[src/rtl/mem_arbiter2_pkg.sv]
// Shared definitions for the two-port memory arbiter: the owner encoding
// and parameter defaults.
package mem_arbiter2_pkg;

  localparam int WIDTH_DEFAULT  = 13;
  localparam int STARVE_DEFAULT = 4;
  localparam int DATA_W         = 32;

  typedef enum logic [1:0] {
    OWN_NONE   = 2'd0,
    OWN_IFETCH = 2'd1,
    OWN_DLOAD  = 2'd2
  } owner_e;

endpackage

[src/rtl/mem_arbiter2_if.sv]
// Bus bundle between the core's fetch/load-store ports, the arbiter and the
// single-ported memory.
interface mem_arbiter2_if
  import mem_arbiter2_pkg::*;
#(
  parameter int WIDTH = WIDTH_DEFAULT
);

  logic              i_valid;
  logic [WIDTH-1:0]  i_addr;
  logic              i_ready;
  logic              i_rvalid;
  logic [DATA_W-1:0] i_rdata;

  logic              d_valid;
  logic              d_write;
  logic [3:0]        d_wmask;
  logic [DATA_W-1:0] d_wdata;
  logic [WIDTH-1:0]  d_addr;
  logic              d_ready;
  logic              d_rvalid;
  logic [DATA_W-1:0] d_rdata;

  logic              mem_valid;
  logic              mem_write;
  logic [3:0]        mem_wmask;
  logic [DATA_W-1:0] mem_wdata;
  logic [WIDTH-1:0]  mem_addr;
  logic [DATA_W-1:0] mem_rdata;

  modport slave (
    input  i_valid, i_addr,
    output i_ready, i_rvalid, i_rdata,
    input  d_valid, d_write, d_wmask, d_wdata, d_addr,
    output d_ready, d_rvalid, d_rdata,
    output mem_valid, mem_write, mem_wmask, mem_wdata, mem_addr,
    input  mem_rdata
  );

  modport master (
    output i_valid, i_addr,
    input  i_ready, i_rvalid, i_rdata,
    output d_valid, d_write, d_wmask, d_wdata, d_addr,
    input  d_ready, d_rvalid, d_rdata,
    input  mem_valid, mem_write, mem_wmask, mem_wdata, mem_addr,
    output mem_rdata
  );

endinterface

[src/rtl/mem_arb_starve.sv]
// Saturating count of data grants taken while fetch was waiting; raises
// force_i once fetch has been passed over STARVE times in a row.
module mem_arb_starve
  import mem_arbiter2_pkg::*;
#(
  parameter int STARVE = STARVE_DEFAULT
) (
  input  logic       clk,
  input  logic       rst,
  input  logic       i_valid,
  input  logic       gnt_i,
  input  logic       gnt_d,
  output logic [3:0] starve_cnt,
  output logic       force_i
);

  localparam logic [3:0] STARVE_L = 4'(STARVE);

  always_ff @(posedge clk) begin
    if (rst) begin
      starve_cnt <= 4'd0;
    end else if (gnt_i || !i_valid) begin
      starve_cnt <= 4'd0;
    end else if (gnt_d && starve_cnt != 4'hF) begin
      starve_cnt <= starve_cnt + 4'd1;
    end
  end

  assign force_i = (starve_cnt >= STARVE_L);

endmodule

[src/rtl/mem_arbiter2.sv]
// Shares one single-ported, one-cycle-latency memory between instruction
// fetch and load/store; data has priority, with a starvation guard for fetch.
module mem_arbiter2
  import mem_arbiter2_pkg::*;
#(
  parameter int WIDTH  = WIDTH_DEFAULT,
  parameter int STARVE = STARVE_DEFAULT
) (
  input  logic          clk,
  input  logic          rst,
  mem_arbiter2_if.slave bus
);

  logic             gnt_i;
  logic             gnt_d;
  logic             force_i;
  logic [3:0]       starve_cnt;
  logic [WIDTH-1:0] addr_hold;
  owner_e           owner_q;
  owner_e           owner_d;

  mem_arb_starve #(
    .STARVE(STARVE)
  ) u_starve (
    .clk       (clk),
    .rst       (rst),
    .i_valid   (bus.i_valid),
    .gnt_i     (gnt_i),
    .gnt_d     (gnt_d),
    .starve_cnt(starve_cnt),
    .force_i   (force_i)
  );

  always_comb begin
    gnt_d = bus.d_valid & ~(bus.i_valid & force_i);
    gnt_i = bus.i_valid & ~gnt_d;
  end

  assign bus.i_ready   = gnt_i & ~rst;
  assign bus.d_ready   = gnt_d & ~rst;

  assign bus.mem_valid = (gnt_i | gnt_d) & ~rst;
  assign bus.mem_write = gnt_d & bus.d_write;
  assign bus.mem_wmask = gnt_d ? bus.d_wmask : 4'd0;
  assign bus.mem_wdata = gnt_d ? bus.d_wdata : '0;

  // Idle cycles keep presenting the last granted address to the memory.
  assign bus.mem_addr  = gnt_d ? bus.d_addr :
                         gnt_i ? bus.i_addr : addr_hold;

  always_ff @(posedge clk) begin
    if (rst) begin
      addr_hold <= '0;
    end else if (gnt_i || gnt_d) begin
      addr_hold <= bus.mem_addr;
    end
  end

  always_comb begin
    owner_d = OWN_NONE;
    if (rst) begin
      owner_d = OWN_NONE;
    end else if (gnt_i) begin
      owner_d = OWN_IFETCH;
    end else if (gnt_d && !bus.d_write) begin
      owner_d = OWN_DLOAD;
    end
  end

  always_ff @(posedge clk) begin
    if (rst) begin
      owner_q <= OWN_NONE;
    end else begin
      owner_q <= owner_d;
    end
  end

  // A read still in flight when reset arrives is discarded, not returned.
  assign bus.i_rvalid = (owner_q == OWN_IFETCH) & ~rst;
  assign bus.d_rvalid = (owner_q == OWN_DLOAD) & ~rst;
  assign bus.i_rdata  = bus.mem_rdata;
  assign bus.d_rdata  = bus.mem_rdata;

endmodule

[src/flat_wrapper.sv]
// flat-port wrapper written by rule: the top's interface ports become plain ports
module mem_arbiter2_flat import mem_arbiter2_pkg::*;
#(
  parameter int WIDTH  = WIDTH_DEFAULT,
  parameter int STARVE = STARVE_DEFAULT
)
  (clk, rst, bus_i_valid, bus_i_addr, bus_i_ready, bus_i_rvalid, bus_i_rdata, bus_d_valid, bus_d_write, bus_d_wmask, bus_d_wdata, bus_d_addr, bus_d_ready, bus_d_rvalid, bus_d_rdata, bus_mem_valid, bus_mem_write, bus_mem_wmask, bus_mem_wdata, bus_mem_addr, bus_mem_rdata);
  mem_arbiter2_if #(.WIDTH(WIDTH)) bus_i ();
  input  logic clk;
  input  logic rst;
  input wire logic [$bits(bus_i.i_valid)-1:0] bus_i_valid;
  input wire logic [$bits(bus_i.i_addr)-1:0] bus_i_addr;
  output wire logic [$bits(bus_i.i_ready)-1:0] bus_i_ready;
  output wire logic [$bits(bus_i.i_rvalid)-1:0] bus_i_rvalid;
  output wire logic [$bits(bus_i.i_rdata)-1:0] bus_i_rdata;
  input wire logic [$bits(bus_i.d_valid)-1:0] bus_d_valid;
  input wire logic [$bits(bus_i.d_write)-1:0] bus_d_write;
  input wire logic [$bits(bus_i.d_wmask)-1:0] bus_d_wmask;
  input wire logic [$bits(bus_i.d_wdata)-1:0] bus_d_wdata;
  input wire logic [$bits(bus_i.d_addr)-1:0] bus_d_addr;
  output wire logic [$bits(bus_i.d_ready)-1:0] bus_d_ready;
  output wire logic [$bits(bus_i.d_rvalid)-1:0] bus_d_rvalid;
  output wire logic [$bits(bus_i.d_rdata)-1:0] bus_d_rdata;
  output wire logic [$bits(bus_i.mem_valid)-1:0] bus_mem_valid;
  output wire logic [$bits(bus_i.mem_write)-1:0] bus_mem_write;
  output wire logic [$bits(bus_i.mem_wmask)-1:0] bus_mem_wmask;
  output wire logic [$bits(bus_i.mem_wdata)-1:0] bus_mem_wdata;
  output wire logic [$bits(bus_i.mem_addr)-1:0] bus_mem_addr;
  input wire logic [$bits(bus_i.mem_rdata)-1:0] bus_mem_rdata;
  assign bus_i.i_valid = bus_i_valid;
  assign bus_i.i_addr = bus_i_addr;
  assign bus_i_ready = bus_i.i_ready;
  assign bus_i_rvalid = bus_i.i_rvalid;
  assign bus_i_rdata = bus_i.i_rdata;
  assign bus_i.d_valid = bus_d_valid;
  assign bus_i.d_write = bus_d_write;
  assign bus_i.d_wmask = bus_d_wmask;
  assign bus_i.d_wdata = bus_d_wdata;
  assign bus_i.d_addr = bus_d_addr;
  assign bus_d_ready = bus_i.d_ready;
  assign bus_d_rvalid = bus_i.d_rvalid;
  assign bus_d_rdata = bus_i.d_rdata;
  assign bus_mem_valid = bus_i.mem_valid;
  assign bus_mem_write = bus_i.mem_write;
  assign bus_mem_wmask = bus_i.mem_wmask;
  assign bus_mem_wdata = bus_i.mem_wdata;
  assign bus_mem_addr = bus_i.mem_addr;
  assign bus_i.mem_rdata = bus_mem_rdata;
  mem_arbiter2 #(.WIDTH(WIDTH), .STARVE(STARVE)) u_core (.clk(clk), .rst(rst), .bus(bus_i));
endmodule
[config.mk]
export PLATFORM = ihp-sg13g2
export DESIGN_NAME = mem_arbiter2_flat
export DESIGN_NICKNAME = d
export VERILOG_FILES = /design/src/rtl/mem_arbiter2_pkg.sv /design/src/rtl/mem_arbiter2_if.sv /design/src/rtl/mem_arb_starve.sv /design/src/rtl/mem_arbiter2.sv /design/src/flat_wrapper.sv
export SDC_FILE = /design/constraint.sdc
export NUM_CORES = 1
export LEC_CHECK = 0
export ABC_AREA = 1
export BUFFER_PORTS_ARGS = -buffer_cell sg13g2_buf_2
export CORE_ASPECT_RATIO = 0.75
export CORE_UTILIZATION = 39
export CTS_CLUSTER_SIZE = 8
export DETAILED_ROUTE_END_ITERATION = 10
export PLACE_DENSITY = 0.87
export SLEW_MARGIN = 10
export SYNTH_ARGS = -nofsm -noshare
export SYNTH_HDL_FRONTEND = slang
export SYNTH_SLANG_ARGS = --single-unit
export TNS_END_PERCENT = 20
[constraint.sdc]
create_clock -name clk -period 2 [get_ports clk]
set_clock_uncertainty 0.2 [all_clocks]
set_input_delay 0.3 -clock clk [delete_from_list [all_inputs] [get_ports clk]]
set_output_delay 0.3 -clock clk [all_outputs]
set_load 0.02 [all_outputs]
[ihp-sg13g2_excerpts/config.mk]
# From ihp-sg13g2/config.mk (excerpt)
# A value set with ?= is a default, which the design's own settings replace.
export DONT_USE_CELLS += \
sg13g2_lgcp_1 \
sg13g2_sighold \
sg13g2_slgcp_1 \
sg13g2_dfrbp_2
export CORE_MARGIN ?= 17.5
export PLACE_DENSITY ?= 0.65
export MIN_ROUTING_LAYER    ?= Metal2
export MAX_ROUTING_LAYER    ?= Metal5
[ihp-sg13g2_excerpts/tech.lef]
# From ihp-sg13g2/lef/sg13g2_tech.lef (excerpt)
LAYER Metal2
  TYPE ROUTING ;
  DIRECTION VERTICAL ;
  PITCH 0.48 ;
  WIDTH 0.20 ;
END Metal2
LAYER Metal3
  TYPE ROUTING ;
  DIRECTION HORIZONTAL ;
  PITCH 0.42 ;
  WIDTH 0.20 ;
END Metal3
LAYER Metal4
  TYPE ROUTING ;
  DIRECTION VERTICAL ;
  PITCH 0.48 ;
  WIDTH 0.20 ;
END Metal4
LAYER Metal5
  TYPE ROUTING ;
  DIRECTION HORIZONTAL ;
  PITCH 0.42 ;
  WIDTH 0.20 ;
END Metal5
# From ihp-sg13g2/lef/sg13g2_stdcell.lef (excerpt)
SITE CoreSite
  CLASS CORE ;
  SIZE 0.48 BY 3.78 ;
END CoreSite
[ihp-sg13g2_excerpts/setRC.tcl]
# From ihp-sg13g2/setRC.tcl (excerpt)
# Resistance in kohm and capacitance in pF, per um of wire. Final timing uses extracted values instead.
set_layer_rc -layer Metal2 -resistance 2.53519E-03 -capacitance 1.69121E-04
set_layer_rc -layer Metal3 -resistance 1.54329E-03 -capacitance 1.82832E-04
set_layer_rc -layer Metal4 -resistance 6.31424E-04 -capacitance 1.66454E-04
set_layer_rc -layer Metal5 -resistance 6.84051E-04 -capacitance 8.57431E-05
set_wire_rc -signal -resistance 2.07259E-03 -capacitance 1.73072E-04
set_wire_rc -clock -resistance 2.48603E-03 -capacitance 1.44812E-04
[ihp-sg13g2_excerpts/cells.lib]
/* Excerpt of the cell library that the flow read, with its values unchanged. It holds, for a
   selection of cell families, the type with the most instances after synthesis of run 1. Some cells
   of the worst setup path after layout of run 1 are included. Some of that path's arcs have their
   delay table, with only the index points near the path's slews and loads. Where several tables fit
   an arc's edges, the slowest sets its delay; tables that set no delay on this path are left out.
   Other cells, attributes and tables are omitted. */
/* ihp-sg13g2/lib/sg13g2_stdcell_typ_1p20V_25C.lib */
library (sg13g2_stdcell_typ_1p20V_25C) {
  delay_model : table_lookup;
  capacitive_load_unit (1,pf);
  leakage_power_unit : "1pW";
  time_unit : "1ns";
  voltage_unit : "1V";
  input_threshold_pct_fall : 50;
  input_threshold_pct_rise : 50;
  nom_temperature : 25;
  nom_voltage : 1.2;
  output_threshold_pct_fall : 50;
  output_threshold_pct_rise : 50;
  slew_lower_threshold_pct_fall : 20;
  slew_lower_threshold_pct_rise : 20;
  slew_upper_threshold_pct_fall : 80;
  slew_upper_threshold_pct_rise : 80;
  operating_conditions (sg13g2_stdcell_typ_1p20V_25C) {
    process : 1;
    temperature : 25;
    voltage : 1.2;
  }
  lu_table_template (TIMING_DELAY_7x7ds1) {
    variable_1 : input_net_transition;
    variable_2 : total_output_net_capacitance;
  }
  cell (sg13g2_a21oi_1) {
    area : 9.072;
    cell_leakage_power : 114.477;
    pin (Y) {
      direction : "output";
      function : "!((A1*A2)+B1)";
      timing () {
        related_pin : "B1";
        timing_sense : negative_unate;
        timing_type : combinational;
        when : "(A1 * !A2)";
        cell_fall (TIMING_DELAY_7x7ds1) {
          index_1 ("0.0186, 0.0966, 0.174");
          index_2 ("0.001, 0.0234");
          values ( \
            "0.0222611, 0.0743531", \
            "0.0440485, 0.120523", \
            "0.0556424, 0.155019" \
          );
        }
      }
    }
    pin (A1) {
      direction : "input";
      capacitance : 0.00301392;
    }
    pin (A2) {
      direction : "input";
      capacitance : 0.00304949;
    }
    pin (B1) {
      direction : "input";
      capacitance : 0.00287829;
    }
  }
  cell (sg13g2_buf_1) {
    area : 7.2576;
    cell_leakage_power : 110.317;
    pin (X) {
      direction : "output";
      function : "A";
      timing () {
        related_pin : "A";
        timing_sense : positive_unate;
        timing_type : combinational;
        cell_rise (TIMING_DELAY_7x7ds1) {
          index_1 ("0.0186, 0.0966, 0.174");
          index_2 ("0.0234, 0.039");
          values ( \
            "0.115315, 0.158891", \
            "0.149228, 0.192875", \
            "0.170779, 0.214343" \
          );
        }
      }
    }
    pin (A) {
      direction : "input";
      capacitance : 0.00226339;
    }
  }
  cell (sg13g2_dfrbpq_1) {
    area : 48.9888;
    cell_leakage_power : 510.516;
    pin (Q) {
      direction : "output";
      function : "IQ";
      timing () {
        related_pin : "CLK";
        timing_sense : non_unate;
        timing_type : rising_edge;
        cell_fall (TIMING_DELAY_7x7ds1) {
          index_1 ("0.0186, 0.0966, 0.174");
          index_2 ("0.001, 0.0234");
          values ( \
            "0.154285, 0.209118", \
            "0.191894, 0.246853", \
            "0.217177, 0.272107" \
          );
        }
      }
    }
    pin (CLK) {
      direction : "input";
      capacitance : 0.00276968;
    }
    pin (D) {
      direction : "input";
      capacitance : 0.00141962;
    }
    pin (RESET_B) {
      direction : "input";
      capacitance : 0.00508666;
    }
    ff (IQ,IQN) {
      clear : "RESET_B'";
      clocked_on : "CLK";
      next_state : "D";
    }
  }
  cell (sg13g2_nor2_1) {
    area : 7.2576;
    pin (Y) {
      direction : "output";
      function : "!(A+B)";
      timing () {
        related_pin : "B";
        timing_sense : negative_unate;
        timing_type : combinational;
        cell_rise (TIMING_DELAY_7x7ds1) {
          index_1 ("0.0186, 0.0966");
          index_2 ("0.001, 0.0234, 0.039");
          values ( \
            "0.0354437, 0.167884, 0.257977", \
            "0.0583183, 0.203188, 0.293381" \
          );
        }
      }
    }
    pin (A) {
      direction : "input";
      capacitance : 0.00304068;
    }
    pin (B) {
      direction : "input";
      capacitance : 0.00291906;
    }
  }
  cell (sg13g2_nor2_2) {
    area : 10.8864;
    pin (Y) {
      direction : "output";
      function : "!(A+B)";
      timing () {
        related_pin : "A";
        timing_sense : negative_unate;
        timing_type : combinational;
        cell_rise (TIMING_DELAY_7x7ds1) {
          index_1 ("0.0186, 0.0966");
          index_2 ("0.001, 0.0234");
          values ( \
            "0.0393946, 0.106203", \
            "0.0627281, 0.136898" \
          );
        }
      }
      timing () {
        related_pin : "B";
        timing_sense : negative_unate;
        timing_type : combinational;
        cell_fall (TIMING_DELAY_7x7ds1) {
          index_1 ("0.0186, 0.0966");
          index_2 ("0.001, 0.0234");
          values ( \
            "0.0197571, 0.0476104", \
            "0.0386333, 0.0870498" \
          );
        }
      }
    }
    pin (A) {
      direction : "input";
      capacitance : 0.00580332;
    }
    pin (B) {
      direction : "input";
      capacitance : 0.00560432;
    }
  }
  cell (sg13g2_nor2b_1) {
    area : 9.072;
    cell_leakage_power : 130.258;
    pin (Y) {
      direction : "output";
      function : "!(A+!B_N)";
    }
    pin (A) {
      direction : "input";
      capacitance : 0.00292348;
    }
    pin (B_N) {
      direction : "input";
      capacitance : 0.00226593;
    }
  }
}
* Word-level counts from Yosys, hierarchy flattened
Cells that the tools add are included.
Cells by class: reduce and logical (&&, ||, !) cells 8, muxes and demuxes 6, $lt $le $gt $ge 1, equal/unequal tests 3, bitwise logic cells 13, add/subtract/negate cells 1
Operators by type and width (count):
- 32-bit two-way mux | 1
- 13-bit two-way mux | 2
- 1-bit AND | 9
- 4-bit by 1-bit adder with 4-bit output, second input constant | 1
- 4-bit by 3-bit greater-or-equal comparator with 1-bit output, second input constant | 1
- 4-bit two-way mux | 1
- 4-bit inequality test, second input constant | 1
- 2-bit OR reduction | 2
- 1-bit inverter | 3
- 2-bit by 1-bit equality test with 1-bit output, second input constant | 1
- 2-bit equality test, second input constant | 1
- 1-bit logical AND | 2
- 1-bit zero test | 2
- 1-bit logical OR | 2
- 2-bit two-way mux | 1
- 1-bit two-way mux | 1
- 1-bit OR | 1
Word-level totals: output and inout bits 119, bits in registers 19, input port bits 99, logic and storage cells 36

* Logic depth before layout (Yosys ltp)
Gate-level depths: netlist of run 1.
depth in word-level cells 8, mapped depth 7, mapped depth without buffers 6

* Modules after synthesis
From an unflattened synthesis of run 1, not the netlist that was laid out.
Unflattened totals: cells, all modules 264, area total of the unflattened synthesis 3235.1 µm²
Modules (own cells, without submodules):
- mem_arbiter2 | cells an instance 234, area each 2814.1 µm², times used 1
- mem_arb_starve | cells an instance 30, area each 420.9 µm², times used 1

* Worst setup path after synthesis of run 1
OpenSTA, ideal clock, no wires.
kind input to output, from in bus_i_valid, to out bus_mem_wdata[0], setup slack 577 ps, arrival time 923 ps, required time 1500 ps, stages on the path 7, path through inv_8 nor2_2 nor2_2 inv_4 buf_8 buf_8 nor2b_1
Between the ends: longest elaborated chain between the ends 4
Ends and longest elaborated chain:
- from (decl) | line flat_wrapper.sv:11 | input wire logic [$bits(bus_i.i_valid)-1:0] bus_i_valid;
- 1-bit AND | line mem_arbiter2.sv:35 | gnt_d = bus.d_valid & ~(bus.i_valid & force_i);
- 1-bit inverter | line mem_arbiter2.sv:35
- 1-bit AND | line mem_arbiter2.sv:35
- 32-bit two-way mux | line mem_arbiter2.sv:45 | assign bus.mem_wdata = gnt_d ? bus.d_wdata : '0;
- to (decl) | line flat_wrapper.sv:27 | output wire logic [$bits(bus_i.mem_wdata)-1:0] bus_mem_wdata;
No other way between the ends.

* Final worst setup path of run 1
from reg u_core.u_starve.starve_cnt[2], to out bus_mem_addr[4]
Between the ends: longest elaborated chain between the ends 8
Ends and longest elaborated chain:
- from (decl) | line mem_arb_starve.sv:13 | output logic [3:0] starve_cnt,
- from (signal assigned) | line mem_arb_starve.sv:25 | starve_cnt <= starve_cnt + 4'd1;
- 4-bit by 3-bit greater-or-equal comparator with 1-bit output * | line mem_arb_starve.sv:29 | assign force_i = (starve_cnt >= STARVE_L);
- 1-bit AND * | line mem_arbiter2.sv:35
- 1-bit inverter * | line mem_arbiter2.sv:35
- 1-bit AND * | line mem_arbiter2.sv:35
- 1-bit inverter | line mem_arbiter2.sv:36 | gnt_i = bus.i_valid & ~gnt_d;
- 1-bit AND | line mem_arbiter2.sv:36
- 13-bit two-way mux | line mem_arbiter2.sv:49 | gnt_i ? bus.i_addr : addr_hold;
- 13-bit two-way mux * | line mem_arbiter2.sv:48 | assign bus.mem_addr = gnt_d ? bus.d_addr :
- to (decl) | line flat_wrapper.sv:28 | output wire logic [$bits(bus_i.mem_addr)-1:0] bus_mem_addr;
Every way passes the cells marked *; elsewhere a longest branch is shown, timed or not.

* The excerpt's cells in the synthesized netlist of run 1
Instances and area:
- buf_1 | count 66, area 479.0 µm²
- nor2b_1 | count 50, area 453.6 µm²
- nor2_1 | count 28, area 203.2 µm²
- dfrbpq_1 | count 19, area 930.8 µm²
- a21oi_1 | count 17, area 154.2 µm²
- nor2_2 | count 3, area 32.7 µm²
- types not in the excerpt (13) | count 55, area 584.2 µm²
- total | count 238, area 2837.7 µm²

* Worst setup path after layout of run 1, arc by arc
Loads are pin plus wire capacitance. Wire resistance can move a delay away from a plain table lookup.
Launch: kind register to output, launch clock arrival 0.1844 ns
Arcs:
- dfrbpq_1 | timing arc CLK to Q, transitions rise to fall, input wire delay 0.0000 ns, input transition 0.0399 ns, fanout 4, load 0.0198 pF, arc delay 0.2105 ns, output arrival 0.3949 ns
- nor2_2 | timing arc A to Y, transitions fall to rise, input wire delay 0.0003 ns, input transition 0.0686 ns, fanout 1, load 0.0066 pF, arc delay 0.0721 ns, output arrival 0.4673 ns
- nor2_2 | timing arc B to Y, transitions rise to fall, input wire delay 0.0000 ns, input transition 0.0504 ns, fanout 1, load 0.0063 pF, arc delay 0.0360 ns, output arrival 0.5033 ns
- nor2_2 | timing arc B to Y, transitions fall to rise, input wire delay 0.0000 ns, input transition 0.0227 ns, fanout 2, load 0.0146 pF, arc delay 0.0740 ns, output arrival 0.5774 ns
- buf_1 | timing arc A to X, transitions rise to rise, input wire delay 0.0000 ns, input transition 0.0769 ns, fanout 8, load 0.0309 pF, arc delay 0.1615 ns, output arrival 0.7389 ns
- buf_1 | timing arc A to X, transitions rise to rise, input wire delay 0.0001 ns, input transition 0.1318 ns, fanout 6, load 0.0309 pF, arc delay 0.1797 ns, output arrival 0.9187 ns
- a21oi_1 | timing arc B1 to Y, transitions rise to fall, input wire delay 0.0007 ns, input transition 0.1322 ns, fanout 2, load 0.0094 pF, arc delay 0.0820 ns, output arrival 1.0015 ns
- nor2_1 | timing arc B to Y, transitions fall to rise, input wire delay 0.0001 ns, input transition 0.0750 ns, fanout 1, load 0.0044 pF, arc delay 0.0737 ns, output arrival 1.0753 ns
- buf_2 | timing arc A to X, transitions rise to rise, input wire delay 0.0001 ns, input transition 0.0635 ns, fanout 1, load 0.0231 pF, arc delay 0.1116 ns, output arrival 1.1870 ns
End of the path: arrival time 1.1873 ns, required time 1.5000 ns, setup slack 0.3127 ns

==> impl_metrics.py, run 1 <==
metrics = {
    "timing": {
        "rsz0062_at_grt": "no",
        "min_period_ns": 1.69,
        "setup_viol": 0,
        "hold_viol_final": 0,
        "final_max_slew_viol_count": 0,
        "finalCritPeriodShare_pct": 84.4,
        "drv_fanout": 0,
        "tightest_slew_ns": 0.174,
        "clock.fmax_mhz": 593,
        "setup_tns_ns": 0,
        "slew_headroom_pct": 93.1,
    },
    "placed_design": {
        "globalplace.congestion": 0.584,
        "dp_hpwl_um": 6710,
        "io_buffers": 121,
        "place_inst": 319,
    },
    "floorplan": {
        "rows": 19,
        "die_area_um2": 14500,
        "tap_cells": 0,
        "die_x_um": 133,
        "start_util_pct": 40.4,
        "fp.dieH_um": 109,
        "core_area_um2": 7030,
        "io-pin-count": 218,
    },
    "logic_synthesis": {
        "seq_area_frac_synth_pct": 32.8,
        "avgSynthCellArea_um2": 11.9,
        "ys_types": 19,
        "yosysWarnings": 1,
        "ys_seq_elements": 19,
        "synth.cell_area_um2": 2840,
        "synth_cells": 238,
    },
    "power_and_ir_drop": {
        "vdd_drop_max_mv": 2.60,
        "power_density_nw_per_um2": 268,
        "leakage_uw": 0.234,
    },
    "cells_and_area": {
        "final_common_cell": "buf_2",
        "fillers": 432,
        "layout.nets": 425,
        "drive_gt1_share_pct": 41.2,
        "multi_input_area_um2": 1200,
        "finalNonFillerCells": 325,
        "layout_common_cells": "buf_2 (121), nor2b_1 (50), nor2_1 (28)",
        "syn_to_final_growth_pct": 27.6,
        "antenna_cells": 0,
        "layout.area.seq_um2": 931,
        "post-route-util_pct": 51.5,
    },
    "cts": {
        "hold_buffers": 0,
        "cts_tree": "done",
        "cts_resized": 0,
        "htree_levels": 2,
        "cts.sinks": 19,
        "cts_max_path_buffers": 2,
        "clk_latency_ns": 0.19,
        "cts-root-buf": "buf_4",
        "cts_setup_buffers": 0,
        "clk_pin_slew_ns": 0.04,
        "cts_buffers": 5,
    },
    "routing": {
        "drc": 0,
        "wl_metal2_um": 4380,
        "highest_layer": "Metal4",
        "wirelength_um": 7670,
        "routedWlPerCell_um": 23.6,
        "drt-pass1-iter-count": 4,
        "antenna_left": 0,
        "drtIter0Drc": 90,
        "routed_via_density": 4.83,
        "vias": 1570,
        "wl_metal4_um": 174,
        "wl_metal3_um": 3110,
    },
    "worst_hold_path": {
        "hp-class": "primary input to register",
    },
    "job": {
        "maxCapViolCount": 0,
    },
    "setup_path": {
        "cpPeakStageDelay_ns": 0.21,
        "worst_setup_path_end_kind": "output pin",
        "crit_buf_inv": 3,
        "crit_fanout": 8,
        "path_class": "register to output pin",
        "path_cells": "nor2_2 > nor2_2 > nor2_2 > buf_1 > buf_1 > a21oi_1 > nor2_1 > buf_2",
        "critPathSlowestCell": "dfrbpq_1",
        "required_ns": 1.50,
        "cp.arrival_ns": 1.19,
        "critPathTopFamily": "buffers and inverters",
        "cp-start-kind": "register",
        "crit_top_cell": "nor2_2",
    },
    "grt": {
        "gr-total-overflow": 0,
        "grt_start_max_net_pins": 9,
        "first_global_vias": 1584,
        "track_usage_pct": 6.99,
        "antenna_found_initial": 0,
        "grt_pass1_wl_um": 11200,
    },
    "status": {
        "status": "complete, no violations",
    },
}
## worst reg2reg max path: cells and delay by family (launching register included)
kind | cells | stage delay, ns
compound gates | 1 | 0.08
buf+inv | 2 | 0.34
flops | 1 | 0.21
simple gates | 4 | 0.30
## final cells by class
cell class / instances / area share [%]
Timing Repair Buffer: 137 / 33.5
Multi-Input combinational cell: 136 / 33.1
Sequential cell: 19 / 25.7
Tie cell: 20 / 4.01
Clock buffer: 5 / 2.00
Inverter: 7 / 1.55
Clock inverter: 1 / 0.150
## final timing paths
check / endpoint / cells past startpoint / slack, ns / from
hold reg to reg: u_core.u_starve.starve_cnt[1] / 2 / 0.10 / u_core.u_starve.starve_cnt[1]
setup / recovery: bus_mem_addr[4] / 8 / 0.31 / u_core.u_starve.starve_cnt[2]
hold / removal: u_core.owner_q[1] / 2 / 0.04 / bus_d_write
setup reg to reg: u_core.addr_hold[4] / 7 / 0.72 / u_core.u_starve.starve_cnt[2]
## sequential cells by signal (all words and copies together), names as in the netlist
register                    flops
u_core.addr_hold               13
u_core.owner_q                  2
u_core.u_starve.starve_cnt      4
## Yosys cell counts
library cell  count  area (µm²)
inv_4             1        10.9
nor2b_2           3        38.1
dfrbpq_1         19         931
nand3b_1          1        12.7
tiehi             1        7.26
nand2_1           3        21.8
buf_1            66         479
buf_8             6         142
buf_2             2        18.1
nor2b_1          50         454
inv_8             1        18.1
inv_1             5        27.2
nand3_1           1        9.07
nor2_1           28         203
tielo             1        7.26
nand2b_1         14         127
a21oi_1          17         154
nor3_1           16         145
nor2_2            3        32.7
## metal layers
metal / GRT usage [%] / vias up
Metal5: 0 / -
Metal4: 0.318 / 0
Metal3: 10.6 / 29
Metal2: 17.9 / 698
Metal1: - / 843
## kinds of logic after synthesis
| family | Yosys count | synth area share (%) |
|---|---|---|
| simple gates | 119 | 36.8 |
| flops | 19 | 32.8 |
| compound gates | 17 | 5.43 |
| other cells | 2 | 0.512 |
| buf+inv | 81 | 24.5 |
## through the flow
stage / area [µm²] / worst slack [ns] / power, µW / hold WS [ns]
6_report: 3620 / 0.313 / 972 / 0.0369
2_1_floorplan: 2970 / 0.577 / 763 / 0.0698
5_1_grt: 3620 / 0.209 / 1020 / 0.0247
3_3_place_gp: 3540 / 0.363 / 794 / 0.0842
3_5_place_dp: 3540 / 0.330 / 798 / 0.0898
4_1_cts: 3620 / 0.305 / 982 / 0.0245
## power by group
part           switching, µW  internal [µW]  total (µW)
clock                   86.2           93.3         180
combinational            130            119         249
sequential              4.07            539         543
total                    220            751         972
(Power assumes the default switching activity.)
==> run 2, diff against run 1 <==
- ABC_AREA: 1 -> 0
- CORE_UTILIZATION: 39 -> 36
- PLACE_DENSITY: 0.87 -> 0.8
- clock period: 2 -> 1.7 ns (I/O delays scaled with it)
==> run 2 against run 1 <==
Effect of this change: die area up 9.0%; utilization down 3.2 points; global-route usage down 0.43 points; worst hold slack better by 0.026 ns; critical path depth down 2; setup slack worse by 0.23 ns; critical endpoint is now bus_mem_wdata[7]; largest power group unchanged.
==> impl_metrics.py, run 2 <==
metrics = {
    "status": {
        "status": "complete, no violations",
    },
    "logic_synthesis": {
        "synth_common_cells": "buf_1 (67), and2_1 (47), nand2_1 (20)",
        "synth_cells": 235,
        "ys_types": 23,
        "synth.area.top_cells": "dfrbpq_1 (31%), buf_1 (16%), and2_1 (14%)",
        "synth_top_area_share_pct": 31.5,
        "synth_most_common_cell": "buf_1",
        "seq_area_frac_synth_pct": 31.5,
        "yosysWarnings": 1,
        "ys.flop_type": "dfrbpq_1",
        "synth.cell_area_um2": 2960,
        "avgSynthCellArea_um2": 12.6,
        "ys_seq_elements": 19,
        "yosys.area.top_type": "dfrbpq_1",
    },
    "grt": {
        "grt_start_max_net_pins": 9,
        "gr-total-overflow": 0,
        "track_usage_pct": 6.56,
        "grt_pass1_wl_um": 11500,
        "antenna_found_initial": 0,
        "first_global_vias": 1693,
    },
    "floorplan": {
        "io-pin-count": 218,
        "core_area_um2": 7870,
        "start_util_pct": 37.5,
        "die_area_um2": 15800,
        "rows": 20,
        "tap_cells": 0,
        "die_x_um": 140,
        "fp.dieH_um": 113,
    },
    "setup_path": {
        "required_ns": 1.24,
        "cp-start-kind": "register",
        "cp.arrival_ns": 1.17,
        "critPathTopFamily": "buffers and inverters",
        "critPathSlowestCell": "dfrbpq_1",
        "crit_top_cell": "buf_2",
        "crit_buf_inv": 3,
        "path_cells": "o21ai_1 > and2_2 > buf_2 > buf_1 > and2_1 > buf_2",
        "worst_setup_path_end_kind": "output pin",
        "crit_fanout": 8,
        "cpPeakStageDelay_ns": 0.22,
        "path_class": "register to output pin",
    },
    "routing": {
        "routedWlPerCell_um": 24.7,
        "drc": 0,
        "wirelength_um": 7990,
        "routed_via_density": 5.02,
        "drt-pass1-iter-count": 4,
        "drtIter0Drc": 56,
        "antenna_left": 0,
        "vias": 1622,
    },
    "placed_design": {
        "place_inst": 315,
        "globalplace.congestion": 0.533,
        "io_buffers": 121,
        "dp_hpwl_um": 6860,
    },
    "cts": {
        "cts.sinks": 19,
        "clk_latency_ns": 0.19,
        "cts-root-buf": "buf_4",
        "cts_tree": "done",
        "cts_max_path_buffers": 2,
        "cts_buffers": 5,
        "htree_levels": 2,
        "clk_pin_slew_ns": 0.05,
    },
    "cells_and_area": {
        "fillers": 494,
        "drive_gt1_share_pct": 43.3,
        "post-route-util_pct": 48.3,
        "layout_common_cells": "buf_2 (127), and2_1 (46), nand2_1 (20)",
        "syn_to_final_growth_pct": 28.6,
        "finalNonFillerCells": 323,
        "reg_top3": "u_core.addr_hold: 13 flops, u_core.u_starve.starve_cnt: 4 flops, u_core.owner_q: 2 flops",
        "layout.nets": 423,
        "largest_register_ffs": 13,
        "largest-register": "u_core.addr_hold",
        "antenna_cells": 0,
        "final_common_cell": "buf_2",
    },
    "job": {
        "maxCapViolCount": 0,
    },
    "timing": {
        "finalCritPeriodShare_pct": 95.4,
        "setup_viol": 0,
        "tightest_slew_ns": 0.288,
        "min_period_ns": 1.62,
        "final_max_slew_viol_count": 0,
        "clock.fmax_mhz": 617,
        "hold_viol_final": 0,
        "drv_fanout": 0,
        "slew_headroom_pct": 88.5,
    },
    "power_and_ir_drop": {
        "vdd_drop_max_mv": 9.76,
        "leakage_uw": 0.276,
        "power_density_nw_per_um2": 302,
    },
    "worst_hold_path": {
        "hp-class": "primary input to register",
    },
}
-- run 2: cell types whose count changed in the layout (fill, tap and decap cells not counted), moves of 7 or more --
cell      before  now
a21o_1         0    7
a21oi_1       17    9
and2_1         0   46
mux2_1         0    9
nand2_1        3   20
nand2b_1      14    1
nand3_1        1   13
nor2_1        28    4
nor2b_1       50    8
nor3_1        16    4
o21ai_1        0    7
-- run 2: cell type report --
cell class	instances	area [µm²]	share of cell area [%]
clock inverters	1	5.44	0.143
inverters	2	10.9	0.286
multi-input cells	137	1370	36.1
repair buffers	139	1260	33.3
tie cells	20	145	3.82
clock buffers	5	72.6	1.91
flip-flops and latches	19	931	24.5
-- run 2: path summary, 6_finish.rpt --
path | from | endpoint | slack, ns | depth (start not counted)
worst min register to register | u_core.u_starve.starve_cnt[1] | u_core.u_starve.starve_cnt[2] | 0.10 | 2
worst max register to register | u_core.u_starve.starve_cnt[3] | u_core.addr_hold[2] | 0.41 | 5
worst max-delay path | u_core.u_starve.starve_cnt[3] | bus_mem_wdata[7] | 0.08 | 6
worst min-delay path | bus_d_valid | u_core.owner_q[0] | 0.06 | 2
-- run 2: metal layers --
metal,routed length (µm),vias up,global-route usage (%)
Metal4,34,0,0.184
Metal3,2980,20,9.49
Metal5,0,-,0
Metal2,4970,740,17.8
Metal1,-,862,-
-- run 2: logic make-up after synthesis --
family | count (synthesis) | synth area share, %
and+or+nand+nor | 99 | 29.0
muxes | 14 | 8.90
AOI/OAI and AO/OA | 24 | 8.41
DFF | 19 | 31.5
buffers and inverters | 77 | 21.7
other | 2 | 0.491
-- run 2: repair_timing --
item | in CTS | in global routing
hold buffers | 1 | 0
resized for setup | 3 | 4
endpoints found under the setup margin | 16 | 36
setup buffers | 0 | 1
endpoints found under the hold margin | 1 | 0
pin swaps | 0 | 1
gates cloned | 0 | 0
-- run 2: per-stage QoR --
stage	worst slack, ns	power, µW	instance area, µm²	setup TNS, ns	hold WS [ns]
6_report	0.0782	1150	3800	0	0.0627
5_1_grt	-0.00258	1200	3800	-0.00258	0.0549
4_1_cts	0.00739	1160	3790	0	0.0593
3_5_place_dp	0.0884	939	3690	0	0.0873
3_3_place_gp	0.114	933	3690	0	0.0771
2_1_floorplan	0.380	889	3090	0	0.0668
-- run 2: report_power, final --
part | internal (µW) | switching [µW] | total (µW)
Clock | 110 | 103 | 213
Combinational | 147 | 148 | 295
Sequential | 634 | 6.56 | 640
Total | 890 | 258 | 1150
==> run 3, diff against run 2 <==
- CORE_UTILIZATION: 36 -> 37
- CTS_BUF_LIST: unset -> sg13g2_buf_8
- PLACE_DENSITY: 0.8 -> 0.82
==> run 3 against run 2 <==
Effect of this change: sequential power about the same; combinational power up 1%; register-to-register slack worse by 0.02 ns; setup slack better by 0.014 ns; cell count down 0.31%; clock power up 55%; critical path type is now primary input to output pin; sequential share of layout area down 0.48 points; power up 11%; worst hold slack worse by 0.019 ns.
==> impl_metrics.py, run 3 (synthesis gave the netlist of run 2 again) <==
metrics = {
    "setup_path": {
        "crit_fanout": 8,
        "cp.arrival_ns": 1.15,
        "r2r_cells": 6,
        "crit_top_cell": "buf_1",
        "r2r_setup_slack_ns": 0.39,
        "critPathSlowestCell": "buf_1",
        "cpPeakStageDelay_ns": 0.18,
        "required_ns": 1.24,
        "worst_setup_path_end_kind": "output pin",
        "cp-start-kind": "primary input",
        "path_class": "primary input to output pin",
        "rr_startpoint": "u_core.u_starve.starve_cnt[2]",
        "path_cells": "buf_2 > buf_1 > buf_1 > buf_1 > nor2b_1 > a21oi_1 > o21ai_1 > buf_2",
        "r2r_end": "u_core.addr_hold[2]",
    },
    "cts": {
        "cts_tree": "done",
        "htree_levels": 2,
        "clk_latency_ns": 0.14,
        "hold_buffers": 0,
        "cts_max_path_buffers": 2,
        "cts.sinks": 19,
        "cts_buffers": 5,
        "cts-root-buf": "buf_8",
        "clk_pin_slew_ns": 0.02,
    },
    "timing": {
        "setup_viol": 0,
        "finalCritPeriodShare_pct": 94.6,
        "rsz0062_at_grt": "no",
        "hold_viol_final": 0,
        "final_max_slew_viol_count": 0,
        "tightest_slew_ns": 0.414,
        "min_period_ns": 1.61,
        "slew_headroom_pct": 83.5,
        "hold_slack_ns": 0.0436,
        "drv_fanout": 0,
        "clock.fmax_mhz": 622,
    },
    "grt": {
        "grt_start_max_net_pins": 9,
        "gr-total-overflow": 0,
        "grt_pass1_wl_um": 11100,
        "antenna_found_initial": 0,
        "track_usage_pct": 6.44,
        "first_global_vias": 1670,
    },
    "cells_and_area": {
        "largest_register_ffs": 13,
        "layout.nets": 422,
        "layout_common_cells": "buf_2 (126), and2_1 (46), nand2_1 (20)",
        "drive_gt1_share_pct": 44.1,
        "post-route-util_pct": 49.9,
        "reg_top3": "u_core.addr_hold: 13 flops, u_core.u_starve.starve_cnt: 4 flops, u_core.owner_q: 2 flops",
        "syn_to_final_growth_pct": 31.2,
        "largest-register": "u_core.addr_hold",
        "antenna_cells": 0,
        "final_common_cell": "buf_2",
    },
    "routing": {
        "drt-pass1-iter-count": 4,
        "drc": 0,
        "routed_via_density": 5.01,
        "vias": 1613,
        "wirelength_um": 7590,
        "drtIter0Drc": 99,
        "routedWlPerCell_um": 23.6,
        "antenna_left": 0,
    },
    "worst_hold_path": {
        "hp-start": "bus_d_write",
        "hp-class": "primary input to register",
        "hold_depth": 2,
        "hold_end": "u_core.owner_q[1]",
    },
    "placed_design": {
        "io_buffers": 121,
        "globalplace.congestion": 0.570,
        "dp_hpwl_um": 6670,
    },
    "power_and_ir_drop": {
        "leakage_uw": 0.268,
        "vdd_drop_max_mv": 4.90,
        "power_density_nw_per_um2": 328,
    },
    "floorplan": {
        "die_area_um2": 15500,
        "fp.dieH_um": 112,
        "start_util_pct": 38.1,
        "die_x_um": 138,
        "rows": 20,
        "tap_cells": 0,
        "io-pin-count": 218,
        "core_area_um2": 7770,
    },
    "job": {
        "maxCapViolCount": 0,
    },
    "status": {
        "status": "complete, no violations",
    },
}
==> run 3: timing repair <==
action | 4_1_cts | 5_1_grt
setup endpoints to repair | 12 | 8
pin swaps | 1 | 0
setup buffers | 1 | 0
gates resized for setup | 2 | 1
gates cloned | 0 | 0
hold endpoints to repair | 0 | 0
==> run 3: how the worst max path moves through the flow <==
stage                                        startpoint                end  slack, ns
after floorplan                             bus_i_valid    bus_mem_addr[0]       0.38
after global placement                      bus_i_valid   bus_mem_wdata[7]       0.14
after detailed placement                    bus_i_valid  bus_mem_wdata[16]      -0.02
after CTS                 u_core.u_starve.starve_cnt[2]  bus_mem_wdata[16]       0.07
after global routing                        bus_i_valid    bus_mem_addr[0]      0.006
final                                       bus_i_valid    bus_mem_addr[0]       0.09
==> run 3: power breakdown <==
group / switching [µW] / total [µW] / internal, µW
Combinational: 147 / 299 / 152
Clock: 113 / 331 / 218
Sequential: 6.41 / 642 / 636
==> run 3: cell type report <==
class                   count  area, µm²
tie cells                  20        145
repair buffers            138       1300
multi-input cells         137       1370
clock buffers               5        118
flip-flops and latches     19        931
fillers                   476       3890
clock inverters             1       5.44
inverters                   2       10.9
==> run 3: critical path: cells and delay by family <==
| family | cells | cell delay [ns] |
|---|---|---|
| compound gates | 2 | 0.15 |
| buf+inv | 5 | 0.67 |
| simple gates | 1 | 0.07 |
==> run 3: metal layers <==
metal	GRT usage [%]	up-vias	wire, µm
Metal4	0.157	2	115
Metal3	8.64	29	2730
Metal5	0	-	3
Metal2	18.5	716	4740
Metal1	-	866	-
==> run 3: per-stage QoR <==
| stage | instances | TNS, ns | power (µW) | area, µm² | setup slack, ns |
|---|---|---|---|---|---|
| after detailed placement | 315 | -0.120 | 944 | 3720 | -0.0195 |
| after CTS | 322 | 0 | 1290 | 3880 | 0.0659 |
| after global placement | 314 | 0 | 938 | 3720 | 0.142 |
| after global routing | 322 | 0 | 1330 | 3880 | 0.00560 |
| after floorplan | 253 | 0 | 889 | 3090 | 0.380 |
| final | 322 | 0 | 1270 | 3880 | 0.0921 |
